$ cat config.mk
export PLATFORM = ihp-sg13g2
export DESIGN_NAME = dht_single_wire_reader_flat
export DESIGN_NICKNAME = d
export VERILOG_FILES = /design/src/rtl/dht_single_wire_reader_pkg.sv /design/src/rtl/dht_single_wire_reader_if.sv /design/src/rtl/dht_single_wire_reader_line_sync.sv /design/src/rtl/dht_single_wire_reader.sv /design/src/flat_wrapper.sv
export SDC_FILE = /design/constraint.sdc
export NUM_CORES = 1
export LEC_CHECK = 0
export ABC_AREA = 1
export BUFFER_PORTS_ARGS = -buffer_cell sg13g2_buf_4
export CORE_MARGIN = 25
export CORE_UTILIZATION = 45
export CTS_CLUSTER_DIAMETER = 80
export DETAILED_ROUTE_END_ITERATION = 6
export MAX_ROUTING_LAYER = Metal4
export PLACE_DENSITY = 0.72
export SETUP_SLACK_MARGIN = 0.4
export SLEW_MARGIN = 20
export SYNTH_ARGS = -nofsm -noshare
export SYNTH_HDL_FRONTEND = slang
export SYNTH_SLANG_ARGS = --single-unit
export TNS_END_PERCENT = 20
$ cat constraint.sdc
create_clock -name clk -period 1.7 [get_ports clk]
set_input_delay 0.425 -clock clk [delete_from_list [all_inputs] [get_ports clk]]
set_output_delay 0.425 -clock clk [all_outputs]
set_load 0.005 [all_outputs]
$ cat src/rtl/dht_single_wire_reader_pkg.sv
// Shared types and helpers for the single-wire humidity/temperature reader.
//   dht_state_e   : reader FSM states
//   FRAME_BITS    : sensor frame length (4 data bytes + checksum)
//   us_to_cycles  : clock cycles per microsecond, never less than 1
package dht_pkg;

  localparam int FRAME_BITS = 40;

  typedef enum logic [3:0] {
    IDLE,
    START,
    WAIT_ACK,
    ACK_LOW,
    ACK_HIGH,
    BIT_LOW,
    BIT_HIGH,
    CHECK,
    FINISH
  } dht_state_e;

  function automatic int unsigned us_to_cycles(input int unsigned clk_hz);
    return (clk_hz < 32'd1000000) ? 32'd1 : clk_hz / 32'd1000000;
  endfunction

endpackage

$ cat src/rtl/dht_single_wire_reader_if.sv
// Request/result bus between the system controller and the reader.
//   start   : one-cycle read request (controller -> reader)
//   busy    : transaction in progress
//   done    : one-cycle end-of-transaction pulse
//   valid / chk_err / tmo_err : held status of the last transaction
//   hum_hi, hum_lo, tmp_hi, tmp_lo, chksum : frame bytes 0..4
interface dht_single_wire_reader_if;
  logic       start;
  logic       busy;
  logic       done;
  logic       valid;
  logic       chk_err;
  logic       tmo_err;
  logic [7:0] hum_hi;
  logic [7:0] hum_lo;
  logic [7:0] tmp_hi;
  logic [7:0] tmp_lo;
  logic [7:0] chksum;

  modport master (
    output start,
    input  busy, done, valid, chk_err, tmo_err,
    input  hum_hi, hum_lo, tmp_hi, tmp_lo, chksum
  );

  modport slave (
    input  start,
    output busy, done, valid, chk_err, tmo_err,
    output hum_hi, hum_lo, tmp_hi, tmp_lo, chksum
  );
endinterface

$ cat src/rtl/dht_single_wire_reader_line_sync.sv
// Synchroniser and edge detector for the asynchronous sensor line.
//   clk, rst  : clock, asynchronous active-low reset
//   i_dq      : raw line level
//   o_rise    : synchronised line went 0 -> 1 this cycle
//   o_fall    : synchronised line went 1 -> 0 this cycle
module dht_line_sync #(
  parameter int SYNC_STAGES = 2
) (
  input  logic clk,
  input  logic rst,
  input  logic i_dq,
  output logic o_rise,
  output logic o_fall
);

  // Reset to 1: the idle line is pulled up, so no spurious edge after reset.
  logic [SYNC_STAGES-1:0] r_sync;
  logic                   r_prev;
  logic                   w_lvl;

  always_ff @(posedge clk or negedge rst) begin
    if (!rst) begin
      r_sync <= '1;
      r_prev <= 1'b1;
    end else begin
      r_sync <= {r_sync[SYNC_STAGES-2:0], i_dq};
      r_prev <= r_sync[SYNC_STAGES-1];
    end
  end

  assign w_lvl  = r_sync[SYNC_STAGES-1];
  assign o_rise =  w_lvl & ~r_prev;
  assign o_fall = ~w_lvl &  r_prev;

endmodule

$ cat src/rtl/dht_single_wire_reader.sv
// Single-wire DHT11/DHT22 reader: start pulse, response timing, 40-bit
// MSB-first frame decode, checksum check and timeout detection.
//   clk, rst  : clock, asynchronous active-low reset
//   i_dq_in   : raw line level from the pad
//   o_dq_oe   : 1 = pull line low, 0 = release
//   bus       : controller request/result bus (slave side)
module dht_single_wire_reader
  import dht_pkg::*;
#(
  parameter int unsigned CLK_HZ        = 50000000,
  parameter int          START_LOW_US  = 18000,
  parameter int          TIMEOUT_US    = 200,
  parameter int          BIT_THRESH_US = 50,
  parameter int          SYNC_STAGES   = 2
) (
  input  logic                      clk,
  input  logic                      rst,
  input  logic                      i_dq_in,
  output logic                      o_dq_oe,
  dht_single_wire_reader_if.slave   bus
);

  localparam int unsigned DIV = us_to_cycles(CLK_HZ);
  localparam int          PW  = (DIV > 1) ? $clog2(DIV) : 1;

  localparam logic [15:0] C_START  = 16'(START_LOW_US);
  localparam logic [15:0] C_TMO    = 16'(TIMEOUT_US);
  localparam logic [15:0] C_THRESH = 16'(BIT_THRESH_US);
  localparam logic [5:0]  C_LAST   = 6'(FRAME_BITS - 1);

  dht_state_e r_state, w_state_d;

  logic [PW-1:0]         r_pre;
  logic                  w_tick;
  logic [15:0]           r_cnt;
  logic [5:0]            r_idx;
  logic [FRAME_BITS-1:0] r_shift;
  logic [FRAME_BITS-1:0] r_data;
  logic                  r_oe, r_busy, r_done, r_valid, r_chk, r_tmo;

  logic w_rise, w_fall;
  logic w_accept, w_tmo, w_bit_ev, w_clr_idx, w_waiting;
  logic w_bit;
  logic [7:0] w_sum;
  logic       w_sum_ok;

  dht_line_sync #(.SYNC_STAGES(SYNC_STAGES)) u_sync (
    .clk    (clk),
    .rst    (rst),
    .i_dq   (i_dq_in),
    .o_rise (w_rise),
    .o_fall (w_fall)
  );

  // Free-running microsecond prescaler.
  assign w_tick = (r_pre == PW'(DIV - 1));

  always_ff @(posedge clk or negedge rst) begin
    if (!rst)        r_pre <= '0;
    else if (w_tick) r_pre <= '0;
    else             r_pre <= r_pre + 1'b1;
  end

  // State register.
  always_ff @(posedge clk or negedge rst) begin
    if (!rst) r_state <= IDLE;
    else      r_state <= w_state_d;
  end

  // Next state and per-cycle actions.
  always_comb begin
    w_state_d = r_state;
    w_accept  = 1'b0;
    w_tmo     = 1'b0;
    w_bit_ev  = 1'b0;
    w_clr_idx = 1'b0;
    w_waiting = 1'b0;
    unique case (r_state)
      IDLE:     if (bus.start) begin
                  w_accept  = 1'b1;
                  w_state_d = START;
                end
      START:    if (r_cnt == C_START) w_state_d = WAIT_ACK;
      WAIT_ACK: begin
                  w_waiting = 1'b1;
                  if (w_fall) w_state_d = ACK_LOW;
                end
      ACK_LOW:  begin
                  w_waiting = 1'b1;
                  if (w_rise) w_state_d = ACK_HIGH;
                end
      ACK_HIGH: begin
                  w_waiting = 1'b1;
                  if (w_fall) begin
                    w_clr_idx = 1'b1;
                    w_state_d = BIT_LOW;
                  end
                end
      BIT_LOW:  begin
                  w_waiting = 1'b1;
                  if (w_rise) w_state_d = BIT_HIGH;
                end
      BIT_HIGH: begin
                  w_waiting = 1'b1;
                  if (w_fall) begin
                    w_bit_ev  = 1'b1;
                    w_state_d = (r_idx == C_LAST) ? CHECK : BIT_LOW;
                  end
                end
      CHECK:    w_state_d = FINISH;
      FINISH:   w_state_d = IDLE;
      default:  w_state_d = IDLE;
    endcase
    // Timeout overrides any edge seen in the same cycle.
    if (w_waiting && (r_cnt >= C_TMO)) begin
      w_tmo     = 1'b1;
      w_bit_ev  = 1'b0;
      w_clr_idx = 1'b0;
      w_state_d = FINISH;
    end
  end

  // Microsecond counter, restarted on every state change.
  always_ff @(posedge clk or negedge rst) begin
    if (!rst)                      r_cnt <= '0;
    else if (w_state_d != r_state) r_cnt <= '0;
    else if (w_tick)               r_cnt <= r_cnt + 16'd1;
  end

  assign w_bit    = (r_cnt > C_THRESH);
  assign w_sum    = r_shift[39:32] + r_shift[31:24] + r_shift[23:16] + r_shift[15:8];
  assign w_sum_ok = (w_sum == r_shift[7:0]);

  // Frame shift register and bit index.
  always_ff @(posedge clk or negedge rst) begin
    if (!rst) begin
      r_idx   <= '0;
      r_shift <= '0;
    end else if (w_clr_idx) begin
      r_idx   <= '0;
    end else if (w_bit_ev) begin
      r_idx   <= r_idx + 6'd1;
      r_shift <= {r_shift[FRAME_BITS-2:0], w_bit};
    end
  end

  // Line drive, handshake and held results.
  always_ff @(posedge clk or negedge rst) begin
    if (!rst) begin
      r_oe    <= 1'b0;
      r_busy  <= 1'b0;
      r_done  <= 1'b0;
      r_valid <= 1'b0;
      r_chk   <= 1'b0;
      r_tmo   <= 1'b0;
      r_data  <= '0;
    end else begin
      r_oe   <= (w_state_d == START);
      r_done <= (w_state_d == FINISH);
      if (w_accept) begin
        r_busy  <= 1'b1;
        r_valid <= 1'b0;
        r_chk   <= 1'b0;
        r_tmo   <= 1'b0;
      end
      if (r_state == FINISH) r_busy <= 1'b0;
      if (w_tmo)             r_tmo  <= 1'b1;
      if (r_state == CHECK) begin
        r_valid <= w_sum_ok;
        r_chk   <= ~w_sum_ok;
        r_data  <= r_shift;
      end
    end
  end

  assign o_dq_oe     = r_oe;
  assign bus.busy    = r_busy;
  assign bus.done    = r_done;
  assign bus.valid   = r_valid;
  assign bus.chk_err = r_chk;
  assign bus.tmo_err = r_tmo;
  assign bus.hum_hi  = r_data[39:32];
  assign bus.hum_lo  = r_data[31:24];
  assign bus.tmp_hi  = r_data[23:16];
  assign bus.tmp_lo  = r_data[15:8];
  assign bus.chksum  = r_data[7:0];

endmodule

$ cat src/flat_wrapper.sv
// flat-port wrapper written by rule: the top's interface ports become plain ports
module dht_single_wire_reader_flat import dht_pkg::*;
#(
  parameter int unsigned CLK_HZ        = 50000000,
  parameter int          START_LOW_US  = 18000,
  parameter int          TIMEOUT_US    = 200,
  parameter int          BIT_THRESH_US = 50,
  parameter int          SYNC_STAGES   = 2
)
  (clk, rst, i_dq_in, o_dq_oe, bus_start, bus_busy, bus_done, bus_valid, bus_chk_err, bus_tmo_err, bus_hum_hi, bus_hum_lo, bus_tmp_hi, bus_tmp_lo, bus_chksum);
  dht_single_wire_reader_if bus_i ();
  input  logic clk;
  input  logic rst;
  input  logic i_dq_in;
  output logic o_dq_oe;
  input wire logic [$bits(bus_i.start)-1:0] bus_start;
  output wire logic [$bits(bus_i.busy)-1:0] bus_busy;
  output wire logic [$bits(bus_i.done)-1:0] bus_done;
  output wire logic [$bits(bus_i.valid)-1:0] bus_valid;
  output wire logic [$bits(bus_i.chk_err)-1:0] bus_chk_err;
  output wire logic [$bits(bus_i.tmo_err)-1:0] bus_tmo_err;
  output wire logic [$bits(bus_i.hum_hi)-1:0] bus_hum_hi;
  output wire logic [$bits(bus_i.hum_lo)-1:0] bus_hum_lo;
  output wire logic [$bits(bus_i.tmp_hi)-1:0] bus_tmp_hi;
  output wire logic [$bits(bus_i.tmp_lo)-1:0] bus_tmp_lo;
  output wire logic [$bits(bus_i.chksum)-1:0] bus_chksum;
  assign bus_i.start = bus_start;
  assign bus_busy = bus_i.busy;
  assign bus_done = bus_i.done;
  assign bus_valid = bus_i.valid;
  assign bus_chk_err = bus_i.chk_err;
  assign bus_tmo_err = bus_i.tmo_err;
  assign bus_hum_hi = bus_i.hum_hi;
  assign bus_hum_lo = bus_i.hum_lo;
  assign bus_tmp_hi = bus_i.tmp_hi;
  assign bus_tmp_lo = bus_i.tmp_lo;
  assign bus_chksum = bus_i.chksum;
  dht_single_wire_reader #(.CLK_HZ(CLK_HZ), .START_LOW_US(START_LOW_US), .TIMEOUT_US(TIMEOUT_US), .BIT_THRESH_US(BIT_THRESH_US), .SYNC_STAGES(SYNC_STAGES)) u_core (.clk(clk), .rst(rst), .i_dq_in(i_dq_in), .o_dq_oe(o_dq_oe), .bus(bus_i));
endmodule
-- Word level (Yosys, flattened, before mapping)
Cells that the tools add are included.
- word-level logic and storage cells: 82
- input bits: 4
- register bits after elaboration: 121
- output and inout port bits: 46
- $lt $le $gt $ge: 2
- bitwise operators: 6
- $add $sub $neg: 6
- equality and inequality tests: 15
- muxes and demuxes: 30
- reductions and logical operators: 9
- operators with widths (kind ; count):
    2-to-1 mux 16 bit ; 2
    2-to-1 mux 4 bit ; 8
    case mux 4 bit (8 select lines) ; 1
    adder 8 bit ; 3
    2-to-1 mux 6 bit ; 3
    adder 16 x 1 -> 16 bit (second input constant) ; 1
    equality test 16 x 15 -> 1 bit (second input constant) ; 1
    equality test 4 x 3 -> 1 bit (second input constant) ; 4
    >= comparator 16 x 8 -> 1 bit (second input constant) ; 1
    > comparator 16 x 6 -> 1 bit (second input constant) ; 1
    2-to-1 mux 1 bit ; 15
    adder 6 x 1 -> 6 bit (second input constant) ; 2
    equality test 6 bit (second input constant) ; 2
    nonzero test 2 bit ; 5
    equality test 4 x 1 -> 1 bit (second input constant) ; 2
    equality test 4 x 2 -> 1 bit (second input constant) ; 2
    equality test 4 bit (second input constant) ; 2
    equality test 8 bit ; 1
    OR reduction 5 bit ; 1
    zero test 4 bit ; 1
    inequality test 4 bit ; 1
    NOT 1 bit ; 4
    AND 1 bit ; 2
    2-to-1 mux 2 bit ; 1
    2 further kinds ; 2

-- Depth between registers and ports, before layout
Gate-level depths: netlist (run 1).
- depth in word-level cells: 7
- gate-level depth with buffers: 23
- gate-level depth less buffers: 23

-- Cells and area by module
Synthesis (run 1) repeated with hierarchy kept, for this count alone.
- cell total of the unflattened synthesis: 681
- area total of the unflattened synthesis: 10703.1 sq um
- by module, submodules not included (module ; instances ; sequential area each (sq um) ; area each (sq um) ; cells each):
    dht_single_wire_reader ; 1 ; 5731.7 ; 10514.4 ; 673
    dht_line_sync ; 1 ; 147.0 ; 188.7 ; 8

-- Worst setup path after synthesis (run 1)
OpenSTA, ideal clock, no wires.
- path kind: register to register
- from: register u_core.r_shift[18]
- to: register u_core.r_chk, in the netlist u_core.bus.chk_err
- path buffers: 0
- data required time: 1582 ps
- arrival: 1540 ps
- setup time: 118 ps
- stages on the path, launching flop included: 22
- path slack: 42 ps
- period minus slack after synthesis: 1658 ps
- cell sequence: dfrbpq_1 xnor2_1 nand2_1 nand2_1 nand2_1 nand3_1 and2_1 xnor2_1 inv_2 nand2_2 nand2_2 nand2_2 nand2_2 nand2_2 nand2_1 nand2_2 nand2_1 nand2_1 nand2_1 nand2_1 nor2_2 nor2b_2
- cells in the longest elaborated chain, start to end: 5
- RTL lines (item ; RTL line ; text):
    start, declared ; dht_single_wire_reader.sv:37 ; logic [FRAME_BITS-1:0] r_shift;
    start signal, assigned ; dht_single_wire_reader.sv:143 ; r_shift <= {r_shift[FRAME_BITS-2:0], w_bit};
    adder 8 bit (2 in series) ; dht_single_wire_reader.sv:131 ; assign w_sum = r_shift[39:32] + r_shift[31:24] + r_shift[23:16] + r_shift[15:8];
    equality test 8 bit ; dht_single_wire_reader.sv:132 ; assign w_sum_ok = (w_sum == r_shift[7:0]);
    NOT 1 bit ; dht_single_wire_reader.sv:170 ; r_chk <= ~w_sum_ok;
    2-to-1 mux 1 bit ; dht_single_wire_reader.sv:168 ; if (r_state == CHECK) begin
    end signal, assigned ; dht_single_wire_reader.sv:170 ;
    end, declared ; dht_single_wire_reader.sv:39 ; logic r_oe, r_busy, r_done, r_valid, r_chk, r_tmo;
No other way between the ends.
A chain may end at the register's enable or synchronous reset.

-- Worst setup path after layout (run 1)
Ends and elaborated chain as after synthesis.

==> results of run 1 <==
==> per-layer routing <==
metal   GRT usage  share of wire  routed length [µm]  vias up
Metal3      0.105           0.39                8800      180
Metal4    0.00178          0.044                 979        0
Metal2      0.187           0.56               12600     2477
Metal1          -              -                   -     2798
Metal5          -              0                   0        -
==> cell usage after synthesis, types with 5 or more instances <==
library cell,n,area share
nand2b_1,7,0.0058
inv_2,5,0.0033
nand3_1,39,0.033
nor3_1,29,0.024
nor2_1,94,0.063
a21oi_1,57,0.048
buf_1,23,0.015
nand2_2,15,0.015
nor4_1,6,0.0060
xnor2_1,36,0.048
inv_1,88,0.044
dfrbpq_1,120,0.54
nor2b_1,10,0.0084
nand2_1,97,0.065
o21ai_1,56,0.047
==> sequential cells by signal, indices dropped and copies added, names as in the netlist <==
register              count
u_core.bus.busy           1
u_core.bus.chk_err        1
u_core.bus.done           1
u_core.bus.tmo_err        1
u_core.bus.valid          1
u_core.o_dq_oe            1
u_core.r_cnt             16
u_core.r_data            40
u_core.r_idx              6
u_core.r_pre              6
u_core.r_shift           40
u_core.r_state            3
u_core.u_sync.r_prev      1
u_core.u_sync.r_sync      2
==> report_power, final <==
| part | switching [W] | internal [W] | total, W |
|---|---|---|---|
| Clock | 0.00109 | 0.00280 | 0.00390 |
| Sequential | 0.00000355 | 0.00382 | 0.00383 |
| Combinational | 0.0000872 | 0.0000745 | 0.000162 |
==> cell families (layout without fill, tap and decap cells) <==
group,count (synthesis),count (layout),synth area share
AO/OA/AOI/OAI,119,119,0.102
XOR/XNOR,39,39,0.0521
buffers and inverters,118,327,0.0660
flip-flops,120,120,0.541
multiplexers,1,1,0.00167
AND/OR/NAND/NOR,313,313,0.237
==> area by class of cell <==
cell class / instances / area, µm² / area share
Multi-Input combinational cell: 472 / 4620 / 0.307
Clock buffer: 50 / 1510 / 0.101
Sequential cell: 120 / 5900 / 0.393
Timing Repair Buffer: 175 / 2400 / 0.160
Clock inverter: 8 / 43.5 / 0.00290
Inverter: 94 / 552 / 0.0367
==> worst max-delay path, stage by stage, from the launching register on <==
cell and delay, ps:
dfrbpq_2 210, xnor2_1 150, xnor2_1 130, nand2_2 40, nand3_1 140, and2_1 130
xnor2_1 160, inv_2 60, nand2_2 50, nand2_2 50, nand2_2 40, nand2_2 70
nand2_2 50, nand3_1 120, buf_1 100, nand2_2 30, nand2_2 50, nand2_2 40
nand2_2 50, nor2_2 50, nor2b_2 30
==> timing repair <==
item                       4_1_cts  5_1_grt
setup endpoints to repair       87       87
gates resized for setup        110       43
setup buffers                   17       14
pin swaps                       50       68
hold buffers                     0        0
==> worst max-delay path by stage <==
stage | startpoint | end | slack, ps | depth (start not counted)
CTS | u_core.r_shift[18] | u_core.bus.valid | -80 | 16
global route | u_core.r_shift[18] | u_core.bus.valid | -300 | 18
detailed placement | u_core.r_shift[18] | u_core.bus.chk_err | -100 | 21
floorplan | u_core.r_shift[18] | u_core.bus.chk_err | 60 | 20
global placement | u_core.r_shift[18] | u_core.bus.chk_err | -20 | 20
finish | u_core.r_shift[18] | u_core.bus.chk_err | -140 | 20
==> metrics by stage <==
| step | power, W | area [µm²] |
|---|---|---|
| after global placement | 0.00396 | 12200 |
| after global routing | 0.00808 | 15000 |
| final | 0.00789 | 15000 |
| after CTS | 0.00791 | 14600 |
| after detailed placement | 0.00396 | 12200 |
| after floorplan | 0.00389 | 10900 |
==> out/summary.txt, run 1 <==
Via/cell ratio = 5.94
Share of cells above drive strength 1 = 0.274
Final WS setup = -139 ps
Power per cell area = 525 nW/µm²
RR Startpoint = u_core.r_shift[18]
Hold path start = i_dq_in
Period Utilization, post-route = 1.08
Hold Vio Cnt, Final = 0
R2R depth = 20
Core footprint = 23400 µm²
Synth Instances = 710
Initial Utilization = 0.465
First-pass GRT wire length = 35.1 mm
Setup TNS Final = -270 ps
Reg clk slew, reported paths = 20 ps
Worst VDD drop = 0.00703 V
Most frequent cells in the layout = 108 x dfrbpq_1, 90 x inv_1, 90 x buf_1
PortBufs = 49
Min Tclk post-route = 1840 ps
Routed vias = 5455
Endpoint, Worst Hold = u_core.u_sync.r_sync[0]
Worst r2r dst = u_core.bus.chk_err
Slew margin rel. = 0.904
Failing checks = max-fanout violations, negative setup slack
DRT antenna net count = 0
Max-fanout violation count = 1
RSZ-0062 raised after global routing = true
Fin util = 0.643
Die width = 205 µm
Final slew viol count = 0
Clk root buf = buf_8
Clock Latency Late Sink = 370 ps
Post-synthesis instance area = 10900 µm²
Status = finished, violations left
Routed WL per cell = 24.4 µm
Clock sink total = 120
Routability congestion estimate = 0.605
Pre-antenna DRT Iters = 4
Rows = 40
CP Capture Type = flip-flop
Placed wire-length estimate = 15.4 mm
Setup WS pre-CTS = -104 ps
Flop-to-flop setup slack = -140 ps
Number of distinct library cells after synthesis = 31
Non-filler instance count after layout = 919
Hold Slack = 175 ps
Largest net degree at the start of global routing = 17
Commonest non-fill, non-tap cell in the layout = dfrbpq_1
CTS Buffer Depth = 3
N_taps = 0
Overall routing resource usage = 0.0984
CP Launch Type = flip-flop
Nets = 916
Die H = 205 µm
Diode count = 0
Grt ovf = 0
Worst clock skew = 12.0 ps
Setup-failing EPs final = 2
DRC errors left = 0
Initial antenna violation count = 0
Routed WL = 22.4 mm
Critical Path RT = 1960 ps
H-tree depth = 5
Post-synth net total = 714
YS warnings = 1
Setup CP Type = flip-flop to flip-flop
Worst Path Max Fanout = 4
Dominant synthesized flop cell = dfrbpq_1
Worst hold path stage count = 2
Initial DRC Count = 368
Tightest Pin Transition = 240 ps
Placed cells = 830
Area growth, synth to finish = 38.4%
Fill cells = 1089
Die area = 42200 µm²
Seq/Total Area, Yosys = 0.541
Io pins = 50
Max-cap violation count = 0
Vias in the first global route = 5465
Num CTS Buffers = 49
Synthesized flop and latch total = 120
HP Class = primary input to flip-flop
Fmax = 544 MHz
Critical Path AT = 2100 ps
CTS tree = built
Syn avg cell area = 15.3 µm²
Leakage = 659 nW
Note: power is estimated with default switching activity, not from simulation.
==> run 2: changes to the inputs <==
--- a/config.mk
+++ b/config.mk
@@ -6,13 +6,13 @@
 export NUM_CORES = 1
 export LEC_CHECK = 0
 export ABC_AREA = 1
-export BUFFER_PORTS_ARGS = -buffer_cell sg13g2_buf_4
+export BUFFER_PORTS_ARGS = -buffer_cell sg13g2_buf_2
 export CORE_MARGIN = 25
 export CORE_UTILIZATION = 45
 export CTS_CLUSTER_DIAMETER = 80
 export DETAILED_ROUTE_END_ITERATION = 6
 export MAX_ROUTING_LAYER = Metal4
-export PLACE_DENSITY = 0.72
+export PLACE_DENSITY = 0.7
 export SETUP_SLACK_MARGIN = 0.4
 export SLEW_MARGIN = 20
 export SYNTH_ARGS = -nofsm -noshare
==> constraint.sdc (replaced) <==
create_clock -name clk -period 2.3 [get_ports clk]
set_input_delay 0.575 -clock clk [delete_from_list [all_inputs] [get_ports clk]]
set_output_delay 0.575 -clock clk [all_outputs]
set_load 0.005 [all_outputs]
==> run 2 against run 1 <==
Against the previous run:
- the flow finishes with violations (max-fanout violations)
- clock skew is 5.2 ps lower
- worst hold slack gained 15 ps
- global-route usage shrank 0.69 points
- flip-flop and latch count unchanged
- core utilization fell by 7.3 points
- worst setup slack improved by 560 ps
- fmax fell by 2.3%
- die area is the same
- wire length is 7.9% lower
==> out/summary.txt, run 2 (synthesized netlist as in run 1, its figures left out) <==
Initial DRC Count = 222 (-40%)
Min Tclk post-route = 1880 ps (+43.7 ps)
CP Launch Type = flip-flop
Die area = 42200 µm² (unchanged)
Num CTS Buffers = 49 (unchanged)
Setup TNS Final = 0 ps (+270 ps)
Most frequent cells in the layout = 112 x dfrbpq_1, 93 x inv_1, 89 x nand2_1
GRT Metal2 Usage = 0.171 (-0.0157)
Worst hold path stage count = 0 (-2)
Via/cell ratio = 5.98 (+0.69%)
Regs by FF count = u_core.r_data: 40 flops, u_core.r_shift: 40 flops, u_core.r_cnt: 16 flops
Metal3 Use GR = 0.101 (-0.00409)
GRT busiest layer = Metal2
Largest net degree at the start of global routing = 17 (unchanged)
Grt ovf = 0 (unchanged)
Failing checks = max-fanout violations
Diode count = 0 (unchanged)
Fin util = 0.570 (-0.0734)
N_taps = 0 (unchanged)
Max-fanout violation count = 1 (unchanged)
Non-filler instance count after layout = 861 (-6.3%)
Setup CP Type = flip-flop to flip-flop
Setup-failing EPs final = 0 (-2)
Reg clk slew, reported paths = 20 ps (about the same)
Overall routing resource usage = 0.0914 (-0.00692)
Clock sink total = 120 (unchanged)
Worst VDD drop = 0.00443 V (-37%)
Tightest Pin Transition = 300 ps (+59.6 ps)
Hold Vio Cnt, Final = 0 (unchanged)
Final WS setup = 418 ps (+556 ps)
Area growth, synth to finish = 22.6%
Die H = 205 µm (unchanged)
Worst Path Max Fanout = 6 (+2)
Clk root buf = buf_8
Share of cells above drive strength 1 = 0.189 (-0.0849)
RR Startpoint = u_core.r_shift[19]
Routability congestion estimate = 0.603 (-0.35%)
Initial Utilization = 0.465 (unchanged)
Initial antenna violation count = 0 (unchanged)
Worst clock skew = 6.72 ps (-5.24 ps)
Worst r2r dst = u_core.bus.chk_err
RSZ-0062 raised after global routing = true
CTS tree = built
DRC errors left = 0 (unchanged)
PortBufs = 49 (unchanged)
DRT antenna net count = 0 (unchanged)
HP Class = flip-flop to flip-flop
Routed WL per cell = 24.0 µm (-1.7%)
Fill cells = 1255 (+15%)
Max-cap violation count = 0 (unchanged)
Io pins = 50 (unchanged)
Routed vias = 5146 (-5.7%)
Period Utilization, post-route = 0.818 (-0.263)
Vias in the first global route = 5064 (-7.3%)
Endpoint, Worst Hold = u_core.u_sync.r_sync[1]
Rows = 40 (unchanged)
Commonest non-fill, non-tap cell in the layout = dfrbpq_1
GR Util Metal4 = 0 (-0.00178)
Placed wire-length estimate = 15.2 mm (-1.2%)
First-pass GRT wire length = 32.3 mm (-8.0%)
Slew margin rel. = 0.881 (-0.0238)
H-tree depth = 5 (unchanged)
Status = finished, violations left
Critical Path AT = 2140 ps (+40 ps)
Die width = 205 µm (unchanged)
Routed WL = 20.6 mm (-7.9%)
Critical Path RT = 2550 ps (+590 ps)
Power per cell area = 433 nW/µm² (-17%)
R2R depth = 17 (-15%)
Leakage = 718 nW (+8.8%)
Pre-antenna DRT Iters = 4 (unchanged)
Nets = 859 (-6.2%)
CTS Buffer Depth = 3 (unchanged)
Flop-to-flop setup slack = 420 ps (+560 ps)
Final slew viol count = 0 (unchanged)
Hold path start = u_core.u_sync.r_sync[0]
Setup WS pre-CTS = 396 ps (+500 ps)
Clock Latency Late Sink = 370 ps (about the same)
Fmax = 531 MHz (-2.3%)
Placed cells = 783 (-5.7%)
Core footprint = 23400 µm² (unchanged)
CP Capture Type = flip-flop
-- run 2: worst max path at each step --
stage                     slack (ps)                  to  cells past startpoint                from
final                            420  u_core.bus.chk_err                     17  u_core.r_shift[19]
after global routing             300    u_core.bus.valid                     13  u_core.r_shift[19]
after CTS                        420  u_core.bus.chk_err                     20  u_core.r_shift[18]
after detailed placement         400     u_core.r_cnt[0]                     10           bus_start
after global placement           430     u_core.r_cnt[4]                     10           bus_start
after floorplan                  640  u_core.bus.chk_err                     21  u_core.r_shift[18]
-- run 2: final cells by class --
type / count / area (µm²) / share of cell area
Clock buffer: 49 / 1500 / 0.113
Clock inverter: 8 / 43.5 / 0.00327
Inverter: 94 / 546 / 0.0410
Multi-Input combinational cell: 472 / 4370 / 0.328
Sequential cell: 120 / 5890 / 0.443
Timing Repair Buffer: 118 / 960 / 0.0721
-- run 2: timing repair --
action | 4_1_cts | 5_1_grt
gates resized for setup | 0 | 42
setup endpoints to repair | 0 | 58
setup buffers | 0 | 21
hold buffers | 0 | 0
-- run 2: metrics by stage --
step                      cell area [µm²]  total power, W  hold WS, ps
final                               13300         0.00577          191
after floorplan                     10900         0.00287          184
after detailed placement            11500         0.00292          184
after global placement              11500         0.00291          185
after global routing                13300         0.00591          192
after CTS                           13000         0.00579          191
-- run 2: critical path, stage by stage, from the launching register on --
cell,delay (ps)
dfrbpq_2,200
xnor2_1,130
buf_1,100
o21ai_1,130
xnor2_1,170
xnor2_1,140
xor2_1,210
nand2_2,90
nand2_2,50
nand2_2,60
nand2_1,50
nand2_2,90
nand2_1,70
nand2_1,50
nand2_1,60
nand2_1,70
nor2_2,60
nor2b_2,30
-- run 2: report_power, final --
group          total (W)  switching [W]  internal (W)
sequential       0.00283     0.00000398       0.00283
combinational  0.0000699      0.0000499     0.0000199
clock            0.00287       0.000799       0.00207
-- run 2: layer usage --
| layer | vias up | wire length (µm) |
|---|---|---|
| Metal2 | 2348 | 11300 |
| Metal4 | 0 | 655 |
| Metal3 | 113 | 8650 |
| Metal5 | - | 0 |
| Metal1 | 2685 | - |
==> run 3: changes to the inputs <==
--- a/config.mk
+++ b/config.mk
@@ -12,7 +12,7 @@
 export CTS_CLUSTER_DIAMETER = 80
 export DETAILED_ROUTE_END_ITERATION = 6
 export MAX_ROUTING_LAYER = Metal4
-export PLACE_DENSITY = 0.7
+export PLACE_DENSITY = 0.72
 export SETUP_SLACK_MARGIN = 0.4
 export SLEW_MARGIN = 20
 export SYNTH_ARGS = -nofsm -noshare
==> constraint.sdc (replaced) <==
create_clock -name clk -period 1.7 [get_ports clk]
set_input_delay 0.425 -clock clk [delete_from_list [all_inputs] [get_ports clk]]
set_output_delay 0.425 -clock clk [all_outputs]
set_load 0.005 [all_outputs]
==> run 3 against run 2 <==
Against the previous run:
- the run ends with max-fanout violations, negative setup slack unresolved
- critical endpoint unchanged
- worst hold slack got worse by 17 ps
- via count up 8.6%
- wire length grew 11%
- largest cell class unchanged
- first-iteration DRC count is 77% higher
- clock power grew 36%
- critical path depth rose by 8
- fmax fell by 1.6%
==> out/summary.txt, run 3 (synthesized netlist as in run 1, its figures left out) <==
Status = finished, violations left
Failing checks = max-fanout violations, negative setup slack
RSZ-0062 raised after global routing = true
Initial DRC Count = 394 (+77%)
N_taps = 0 (unchanged)
Reg clk slew, reported paths = 20 ps (about the same)
Clk root buf = buf_8
Share of cells above drive strength 1 = 0.265 (+0.0759)
Max-cap violation count = 0 (unchanged)
CP top delay family = simple AND/OR/NAND/NOR gates
Setup CP Type = flip-flop to flip-flop
Fill cells = 1144 (-8.8%)
Diode count = 0 (unchanged)
Final WS setup = -213 ps (-630 ps)
Routed vias = 5589 (+8.6%)
Metal4 routed WL = 776 µm (+18%)
Power per cell area = 533 nW/µm² (+23%)
Io pins = 50 (unchanged)
R2R depth = 25 (+8)
Area growth, synth to finish = 36.1%
Hold path start = i_dq_in
Routability congestion estimate = 0.624 (+3.6%)
DRT antenna net count = 0 (unchanged)
Initial Utilization = 0.465 (unchanged)
First-pass GRT wire length = 35.7 mm (+10%)
Most frequent cells in the layout = 109 x dfrbpq_1, 100 x buf_1, 88 x inv_1
Slowest cell on crit path = dfrbpq_2
Placed wire-length estimate = 15.4 mm (+1.3%)
Regs by FF count = u_core.r_data: 40 flops, u_core.r_shift: 40 flops, u_core.r_cnt: 16 flops
Commonest non-fill, non-tap cell in the layout = dfrbpq_1
Grt ovf = 0 (unchanged)
Num CTS Buffers = 49 (unchanged)
Tightest Pin Transition = 246 ps (-53.8 ps)
CP Launch Type = flip-flop
Power, Total = 0.00789 W (+37%)
Via/cell ratio = 5.98 (about the same)
Worst r2r dst = u_core.bus.chk_err
Worst VDD drop = 0.0228 V (+410%)
Period Utilization, post-route = 1.13 (+0.307)
Worst hold path stage count = 2 (+2)
Initial antenna violation count = 0 (unchanged)
Clock Latency Late Sink = 380 ps (about the same)
Setup-failing EPs final = 3 (+3)
Fin util = 0.633 (+0.0628)
HP Class = primary input to flip-flop
Slew margin rel. = 0.902 (+0.0215)
PortBufs = 49 (unchanged)
Setup TNS Final = -427 ps (-427 ps)
Die area = 42200 µm² (unchanged)
Die H = 205 µm (unchanged)
CP peak stage delay = 210 ps (about the same)
Largest net degree at the start of global routing = 17 (unchanged)
Leakage = 656 nW (-8.5%)
Vias in the first global route = 5458 (+7.8%)
Die width = 205 µm (unchanged)
Rows = 40 (unchanged)
Flop-to-flop setup slack = -210 ps (-630 ps)
Overall routing resource usage = 0.0997 (+0.00823)
Fmax = 523 MHz (-1.6%)
Cell mode on critical path = nand2_2
Clock sink total = 120 (unchanged)
Metal2 Wirelength = 13.1 mm (+16%)
Core footprint = 23400 µm² (unchanged)
H-tree depth = 5 (unchanged)
Worst clock skew = 24.6 ps (+17.9 ps)
CTS tree = built
Pre-antenna DRT Iters = 4 (unchanged)
Worst Path Max Fanout = 4 (-2)
Routed WL per cell = 24.5 µm (+2.1%)
Hold Slack = 174 ps (-16.5 ps)
Routed WL = 22.9 mm (+11%)
RR Startpoint = u_core.r_shift[18]
Max-fanout violation count = 1 (unchanged)
Crit path buffers/inverters = 5 (+4)
DR WL Metal3 = 8.99 mm (+3.9%)
Min Tclk post-route = 1910 ps (+30.3 ps)
DRC errors left = 0 (unchanged)
CTS Buffer Depth = 3 (unchanged)
Critical Path AT = 2180 ps (+40 ps)
CP Capture Type = flip-flop
Nets = 932 (+8.5%)
Hold-fix buffers at CTS = 0 (unchanged)
Endpoint, Worst Hold = u_core.u_sync.r_sync[0]
Critical Path RT = 1960 ps (-590 ps)
Hold Vio Cnt, Final = 0 (unchanged)
Final slew viol count = 0 (unchanged)
## run 3: cell types whose count changed in the layout (fill, tap and decap cells not counted), sizes merged
| cell | previous run | this run |
|---|---|---|
| buf | 167 | 241 |
## run 3: metrics by stage
step,std cells,instance area (µm²),setup WS [ps]
after floorplan,710,10900,60.2
after global placement,833,11900,-15.7
after detailed placement,833,11900,-117
after CTS,917,14500,-96.8
after global routing,935,14800,-373
final,935,14800,-213
## run 3: power by group
group	total (W)	switching, W	internal, W
logic	0.000151	0.0000899	0.0000608
registers	0.00383	0.00000310	0.00382
clock network	0.00391	0.00110	0.00281
total	0.00789	0.00120	0.00669
## run 3: per-layer routing
metal   global-route usage  share of wire  vias to the layer above
Metal4            0.000733          0.034                        0
Metal3               0.103           0.39                      163
Metal2               0.194           0.57                     2596
Metal1                   -              -                     2830
Metal5                   -              0                        -
## run 3: final cells by class
cell class,count,area (µm²),share of cell area
inverters,94,555,0.0376
clock buffers,50,1510,0.102
flip-flops and latches,120,5900,0.399
multi-input cells,472,4580,0.310
repair buffers,191,2190,0.148
clock inverters,8,43.5,0.00295
## run 3: worst register-to-register path, stage by stage, from the launching register on
cell      delay, ps
dfrbpq_2        210
inv_4            30
nand2_1          40
nand3_1         120
nand2_2          90
nand2_2          60
nand3_1          60
buf_2           100
nand2_2          90
nor2_2          110
inv_2            60
o21ai_1          60
nand2_2          90
nand2_2          50
nand2_2          60
nand2_2          50
nand2_2          60
nand3_1          50
buf_4           100
buf_1            70
nand2_2          40
nand2_2          30
nand2_2          40
nand2_2          40
nor2_2           30
nor2b_2          40
## run 3: worst max path at each step
stage	startpoint	to	slack, ps	cells past startpoint
3_3_place_gp	u_core.r_shift[18]	u_core.bus.valid	-20	16
5_1_grt	u_core.r_shift[18]	u_core.bus.valid	-370	22
4_1_cts	u_core.r_shift[18]	u_core.bus.valid	-100	21
3_5_place_dp	u_core.r_shift[18]	u_core.bus.chk_err	-120	23
6_report	u_core.r_shift[18]	u_core.bus.chk_err	-210	25
2_1_floorplan	u_core.r_shift[18]	u_core.bus.chk_err	60	20
## run 3: timing repair
action | 4_1_cts | 5_1_grt
setup buffers | 26 | 18
pin swaps | 63 | 19
endpoints found under the setup margin | 95 | 87
resized for setup | 127 | 25
